## src/rtl/jtkunio_colmix.sv

```systemverilog
// jtkunio_colmix: scroll/object priority, 128x12 palette lookup and blank-aligned RGB output
module jtkunio_colmix #(
    parameter int BLANK_DLY  = 2,
    parameter     SIMFILE_LO = "pal_lo.bin",
    parameter     SIMFILE_HI = "pal_hi.bin"
) (
    input  logic       clk,
    input  logic       rst,
    input  logic       pxl_cen,
    input  logic       preLHBL,
    input  logic       preLVBL,
    input  logic [5:0] scr_pxl,
    input  logic [5:0] obj_pxl,
    input  logic [7:0] cpu_addr,
    input  logic       pal_cs,
    input  logic       cpu_wrn,
    input  logic [7:0] cpu_dout,
    output logic [7:0] cpu_din,
    output logic [3:0] red,
    output logic [3:0] green,
    output logic [3:0] blue,
    output logic       LHBL,
    output logic       LVBL,
    input  logic [1:0] gfx_en
);
    logic [7:0]           r_pal_lo [0:127];
    logic [7:0]           r_pal_hi [0:127];
    logic [6:0]           r_idx;
    logic                 r_black_n;
    logic                 r_rd;
    logic [11:0]          r_scan;
    logic [11:0]          r_rgb;
    logic [7:0]           r_cpu_din;
    logic [BLANK_DLY-1:0] r_hb;
    logic [BLANK_DLY-1:0] r_vb;
    logic                 w_obj_vis;
    logic                 w_show;
    logic [6:0]           w_cpu_a;

    // Preload file names are only meaningful to simulation loaders outside this RTL
    if ($bits(SIMFILE_LO) == 0 || $bits(SIMFILE_HI) == 0) begin : g_nofile
    end

    assign w_obj_vis = gfx_en[1] & (obj_pxl[2:0] != 3'd0);
    assign w_show    = r_hb[0] & r_vb[0] & r_black_n;
    assign w_cpu_a   = cpu_addr[6:0];
    assign cpu_din   = r_cpu_din;
    assign {red, green, blue} = r_rgb;
    assign LHBL      = r_hb[BLANK_DLY-1];
    assign LVBL      = r_vb[BLANK_DLY-1];

    // Stage 1: priority resolve into a palette index, and blanking delay line
    always_ff @(posedge clk or posedge rst) begin
        if (rst) begin
            r_idx     <= 7'h00;
            r_black_n <= 1'b0;
            r_hb      <= '0;
            r_vb      <= '0;
        end else if (pxl_cen) begin
            r_idx     <= w_obj_vis ? {1'b1, obj_pxl} : gfx_en[0] ? {1'b0, scr_pxl} : 7'h00;
            r_black_n <= w_obj_vis | gfx_en[0];
            r_hb      <= {r_hb[BLANK_DLY-2:0], preLHBL};
            r_vb      <= {r_vb[BLANK_DLY-2:0], preLVBL};
        end
    end

    // CPU port: byte writes and registered byte read-back (old data on same-clk write)
    always_ff @(posedge clk) begin
        if (pal_cs && !cpu_wrn) begin
            if (cpu_addr[7]) r_pal_hi[w_cpu_a] <= cpu_dout;
            else             r_pal_lo[w_cpu_a] <= cpu_dout;
        end
        r_cpu_din <= cpu_addr[7] ? r_pal_hi[w_cpu_a] : r_pal_lo[w_cpu_a];
    end

    // Stage 2: scan port read once, on the clk right after idx loads, so a colliding write yields old data
    always_ff @(posedge clk or posedge rst) begin
        if (rst) begin
            r_rd   <= 1'b0;
            r_scan <= 12'h000;
        end else begin
            r_rd <= pxl_cen;
            if (r_rd) r_scan <= {r_pal_lo[r_idx], r_pal_hi[r_idx][3:0]};
        end
    end

    // Stage 3: gated colour output, blanking checked for the same pixel
    always_ff @(posedge clk or posedge rst) begin
        if (rst)          r_rgb <= 12'h000;
        else if (pxl_cen) r_rgb <= w_show ? r_scan : 12'h000;
    end
endmodule

```

## config.mk

```make
export PLATFORM = asap7
export DESIGN_NAME = jtkunio_colmix
export DESIGN_NICKNAME = d
export VERILOG_FILES = /design/src/rtl/jtkunio_colmix.sv
export SDC_FILE = /design/constraint.sdc
export NUM_CORES = 2
export LEC_CHECK = 0
export ABC_AREA = 1
export BUFFER_PORTS_ARGS = -buffer_cell BUFx2_ASAP7_75t_R
export CORE_MARGIN = 2.5
export CORE_UTILIZATION = 64
export CORNER = WC
export CTS_CLUSTER_DIAMETER = 20
export DETAILED_ROUTE_END_ITERATION = 12
export PLACE_DENSITY_LB_ADDON = 0.08
export SETUP_SLACK_MARGIN = 5.0
export SKIP_CTS_REPAIR_TIMING = 1
export SLEW_MARGIN = 20
export SYNTH_ARGS = -nofsm -noshare
export SYNTH_HDL_FRONTEND = slang
export SYNTH_SLANG_ARGS = --single-unit
export TNS_END_PERCENT = 30
```

## constraint.sdc

```tcl
# times in ps, capacitances in fF
create_clock -name clk -period 650 [get_ports clk]
set_clock_uncertainty 5 [all_clocks]
set_input_delay 0 -clock clk [delete_from_list [all_inputs] [get_ports clk]]
set_output_delay 0 -clock clk [all_outputs]
set_load 2 [all_outputs]
```

-- After elaboration in Yosys (flattened, before gate mapping)
Memory sizes are Yosys's and may differ from the RTL's. A register that Yosys moved wholly into a read port is not among the register bits.
Cells that the tools add are included.
- add/subtract/negate cells: 0
- $mul: 0
- divide/modulo/power cells: 0
- magnitude comparators: 0
- eq/ne operators: 0
- shift-type cells: 0
- mux-type cells: 10
- bitwise operators: 4
- reductions and logical operators: 3
- operators by type and width (operator ; number):
    $mux 12 ; 1
    $mux 8 ; 1
    $mux 7 ; 1
    $mux 1 ; 6
    $mux 6 ; 1
    $and 1x1->1 ; 3
    $reduce_bool 3->1 ; 1
    $logic_and 1x1->1 ; 1
    $logic_not 1->1 ; 1
    $or 1x1->1 ; 1
- register bits after elaboration: 33
- bits in latches: 0
- bits in writable memories: 2048
- memory bits (read-only): 0
- input port bits: 37
- output and inout bits: 22
- memories: 2
- memory list (name ; words ; width ; read ports ; clocked after Yosys merged registers in ; write ports ; line ; RTL):
    r_pal_hi ; 128 ; 8 ; 2 ; 1 ; 1 ; 27 ; logic [7:0] r_pal_hi [0:127];
    r_pal_lo ; 128 ; 8 ; 2 ; 1 ; 1 ; 26 ; logic [7:0] r_pal_lo [0:127];

-- Logic depth before layout (Yosys ltp)
- depth in word-level cells: 4
- gate-level depth with buffers: 14
- gate-level depth less buffers: 11

-- Worst setup path before layout
Ideal clock, no wire load.
- path type: reg2reg
- from: reg r_idx[0]
- to: reg r_scan[7] (read register of r_pal_lo)
- arrival time: 430.5 ps
- setup slack: 176.3 ps
- cell stages (with the launch flop): 13
- cell sequence: DFFASRHQNx1 > BUFx6f > INVx3 > BUFx6f > BUFx3 > BUFx2 > AND3x1 > OAI21x1 > AOI21x1 > OAI21x1 > AOI21x1 > NOR3x1 > OAI21x1
- RTL lines (what ; line ; RTL):
    from (decl) ; 28 ; logic [6:0] r_idx;
    from (signal assigned) ; 60 ; r_idx <= w_obj_vis ? {1'b1, obj_pxl} : gfx_en[0] ? {1'b0, scr_pxl} : 7'h00;
    to (decl) ; 31 ; logic [11:0] r_scan;

==> flow_summary_export.csv <==
group,metric,value,unit
timing,maxSlewHeadroom,19.88,%
yosys,ys_seq_area_share,33.48,%
floorplanning,floorplan.die.width,58.51,um
yosys,synth_flop_cell,"DFFHQNx1_ASAP7_75t_R",
clock_tree,insertion_delay,179,ps
yosys,synthDominantCellAreaShare,32.72,%
place,placement.setup.worst_slack,2.171,ps
yosys,synthTopCellsByArea,"DFFHQNx1_ASAP7_75t_R 33%, NOR2x1_ASAP7_75t_R 21%, AO21x1_ASAP7_75t_R 13%",
yosys,synthesis.area_per_instance,0.1209,um^2
cells_and_area,mostFrequentLayoutCells,"4393 x NOR2x1_ASAP7_75t_R, 2684 x AO21x1_ASAP7_75t_R, 2056 x DFFHQNx1_ASAP7_75t_R",
setup_path,reg2reg_slack,12,ps
grt,grt_util_all_layers,16.90,%
setup_path,cp_cell_sequence,"INVx6 > BUFx5 > AOI21x1 > AOI21x1 > AOI21x1 > AOI21x1 > NAND2x1 > AOI21x1 > NOR3x1 > OAI21x1",
setup_path,worst_ep_arrival,764,ps
timing,finalSetupTns,0,ps
clock_tree,tritoncts_num_sinks,2093,
grt,grt_start_max_net_pins,74,
clock_tree,htree_levels,3,
detailed_routing,m3_routed_wl,24.81,mm
min_path,cell_depth_of_the_worst_min_delay_path,7,
yosys,synthesis.area,1833,um^2
setup_path,reg2reg_capture_point,"r_scan[7]",
cells_and_area,filler_cell_count,14710,
min_path,worst_hold_path.endpoint,"r_idx[2]",
setup_path,critPathMaxStageDelay,141,ps
setup_path,crit_path_frequent_cell,"AOI21x1_ASAP7_75t_R",
setup_path,worstRegToRegCells,10,
timing,setup_viol,0,
outcome,outcome,"finished, final reports clean",
setup_path,crit_buf_inv,2,
setup_path,crit_slowest_cell,"DFFASRHQNx1_ASAP7_75t_R",
yosys,ys_ff_latch,2093,
detailed_routing,remaining_drc_errors,0,
floorplanning,chipHeight,58.51,um
power_and_ir_drop,pwr_density_cell,4365,nW/um^2
setup_path,worst_path_dominant_cell_family,"buffers and inverters",
setup_path,timing.critical_path.to_type,"register",
power_and_ir_drop,max-vdd-ir-drop,3.987,mV
cells_and_area,antennaDiodeCount,0,
detailed_routing,route.layer.m2.wl,16.64,mm
detailed_routing,m4_wirelength,7.408,mm
clock_tree,clock_tree.buffer_depth,4,
timing,finalHoldViolCount,0,
run,drv_cap,0,
setup_path,critical_path_peak_fanout,32,
floorplanning,rows,197,
power_and_ir_drop,share_seq_of_total_power,41.7,%
yosys,ys_async_sr_fraction,1.768,%
detailed_routing,detail_route.vias_per_cell,8.724,
grt,number_of_global_route_vias_before_repair,115700,
timing,finalCriticalPeriod,637.6,ps
floorplanning,dieArea,3423,um^2
place,dp.final_hpwl,33.42,mm
place,gp_congestion,0.6230,
setup_path,worst_setup_sp_type,"register",
power_and_ir_drop,power.internal,5838,uW
detailed_routing,via_count,134100,
setup_path,worst_setup_path_category,"reg2reg",
timing,grt_setup_unrepaired,"no",
setup_path,crit_required,777,ps
power_and_ir_drop,static-leakage-power,21.90,uW
timing,fin_crit_sh,98.09,%
power_and_ir_drop,clk_pwr_share,37.2,%
floorplanning,core_area,2844,um^2
power_and_ir_drop,switching_share_of_power,28.17,%
yosys,ys.warnings.count,1,
cells_and_area,final_layout_size_suffix_gt1_share,14.96,%
detailed_routing,finalWirelength,50.62,mm
floorplanning,ioPinCount,59,
yosys,netlist-cell-type-count,39,
cells_and_area,layout.cells.most_common,"NOR2x1_ASAP7_75t_R",
power_and_ir_drop,totalPowerFinal,8158,uW
detailed_routing,drtIter0Drc,2425,
floorplanning,initial_utilization,64.45,%
clock_tree,tritoncts_buffers,123,
power_and_ir_drop,p_switching,2298,uW
timing,worst_pin_slew,256.4,ps
detailed_routing,dr.pass1.iters,4,
clock_tree,clockRootBuffer,"BUFx16f_ASAP7_75t_R",
timing,fmax,1568,MHz
min_path,worstHoldStart,"scr_pxl[2]",
power_and_ir_drop,comb_power_share,21.1,%
yosys,synth_cells,15160,
setup_path,reg2reg_from,"r_idx[1]",
place,port-buffer-count,58,
grt,grt_first_pass_wirelength,71.79,mm
detailed_routing,detail_route.wl_per_cell,3.292,um
cells_and_area,syn2layout_area_growth,1.994,%
clock_tree,path_clk_slew,23,ps
detailed_routing,drt.antenna.violating_nets,0,
min_path,path_type_of_the_worst_min_delay_path,"in2reg",
cells_and_area,num-nets-final,14720,
cells_and_area,sequential_cell_area,613.6,um^2
clock_tree,clock_tree_from_tritoncts,"built",
grt,grt_overflow_total,0,
timing,maxSlewViolCount,0,
yosys,netlist.top_cell.by_area,"DFFHQNx1_ASAP7_75t_R",
timing,worst_slack,12.44,ps
cells_and_area,multi_input_area,1056,um^2
-- synthesized netlist by cell type, types with 16 or more instances --
cell type and number:
OA21x2_ASAP7_75t_R 846, BUFx2_ASAP7_75t_R 647, BUFx6f_ASAP7_75t_R 117, AND3x1_ASAP7_75t_R 255, DFFHQNx1_ASAP7_75t_R 2056, OR2x2_ASAP7_75t_R 56
AOI211x1_ASAP7_75t_R 90, NOR2x1_ASAP7_75t_R 4393, OR3x1_ASAP7_75t_R 26, NOR3x1_ASAP7_75t_R 27, BUFx5_ASAP7_75t_R 23, BUFx4f_ASAP7_75t_R 118
NAND2x1_ASAP7_75t_R 417, AO21x1_ASAP7_75t_R 2684, OAI21x1_ASAP7_75t_R 1445, AND2x2_ASAP7_75t_R 100, BUFx12f_ASAP7_75t_R 26, AOI22x1_ASAP7_75t_R 22
DFFASRHQNx1_ASAP7_75t_R 37, AOI21x1_ASAP7_75t_R 629, BUFx3_ASAP7_75t_R 612, BUFx4_ASAP7_75t_R 22, INVx1_ASAP7_75t_R 413, OAI22x1_ASAP7_75t_R 16
-- worst max-delay path by stage --
stage / slack, ps / end / cells after the start / start
after floorplan: 176 / r_scan[7] / 12 / r_idx[0]
final: 12 / r_scan[7] / 10 / r_idx[1]
after detailed placement: 2 / r_pal_lo[118][2] / 7 / cpu_addr[0]
after global placement: 4 / r_pal_lo[118][7] / 7 / cpu_addr[0]
after CTS: 25 / r_scan[5] / 11 / r_idx[0]
after global routing: 5 / r_scan[7] / 10 / r_idx[1]
-- kinds of logic (layout without fill, tap and decap cells) --
logic type / after synthesis / in the layout / share of synthesized area [%]
DFF: 2093 / 2093 / 33.48
AOI/OAI and AO/OA: 5759 / 5759 / 32.10
other: 1 / 37 / 0.002387
and+or+nand+nor: 5306 / 5306 / 25.54
buffers and inverters: 1997 / 1589 / 8.876
-- metal layers --
metal / up-vias / track usage (%) / share of wire [%]
M1: 48830 / - / -
M2: 74140 / 38.24 / 33
M5: 20 / 3.707 / 3.4
M7: - / 0.04500 / 0.030
M3: 10290 / 35.41 / 49
M4: 860 / 4.612 / 15
M6: 2 / 0.003571 / 0.061
-- power by group through the flow --
stage / Combinational, uW / Clock [uW] / Sequential [uW]
after floorplan: 1410 / 0 / 3480
final: 1720 / 3030 / 3410
after global routing: 1780 / 3120 / 3410
after detailed placement: 1670 / 0 / 3500
after global placement: 1660 / 0 / 3500
after CTS: 1680 / 3020 / 3400
-- tightest hold or removal path, delay by kind of cell --
family	cells	cell delay, ps
compound gates	1	39
buf+inv	6	173
-- stage by stage --
step / std cells / hold WS [ps] / area [um^2] / util [%]
global placement: 14990 / 27.16 / 1783 / 62.70
finish: 15380 / 12.60 / 1869 / 65.73
CTS: 15220 / -179.0 / 1856 / 65.28
detailed placement: 15000 / 27.68 / 1783 / 62.72
global route: 15380 / 0.1236 / 1869 / 65.73
floorplan: 15190 / -23.86 / 1834 / -
-- flip-flops by register name, indices dropped and copies added (netlist names) --
signal     count
r_idx          7
r_pal_hi    1024
r_scan        12
r_rd           1
r_black_n      1
cpu_din        8
r_hb           2
r_pal_lo    1024
r_vb           2
r_rgb         12
-- final cells by class --
cell class,instances,share of cell area [%]
Multi-Input combinational cell,11070,56.51
Sequential cell,2093,32.83
Timing Repair Buffer,929,4.668
Clock buffer,196,3.724
Inverter,432,1.076
Tap cell,593,0.9252
Clock inverter,32,0.1802
Tie cell,37,0.08659
(Power assumes the default switching activity.)
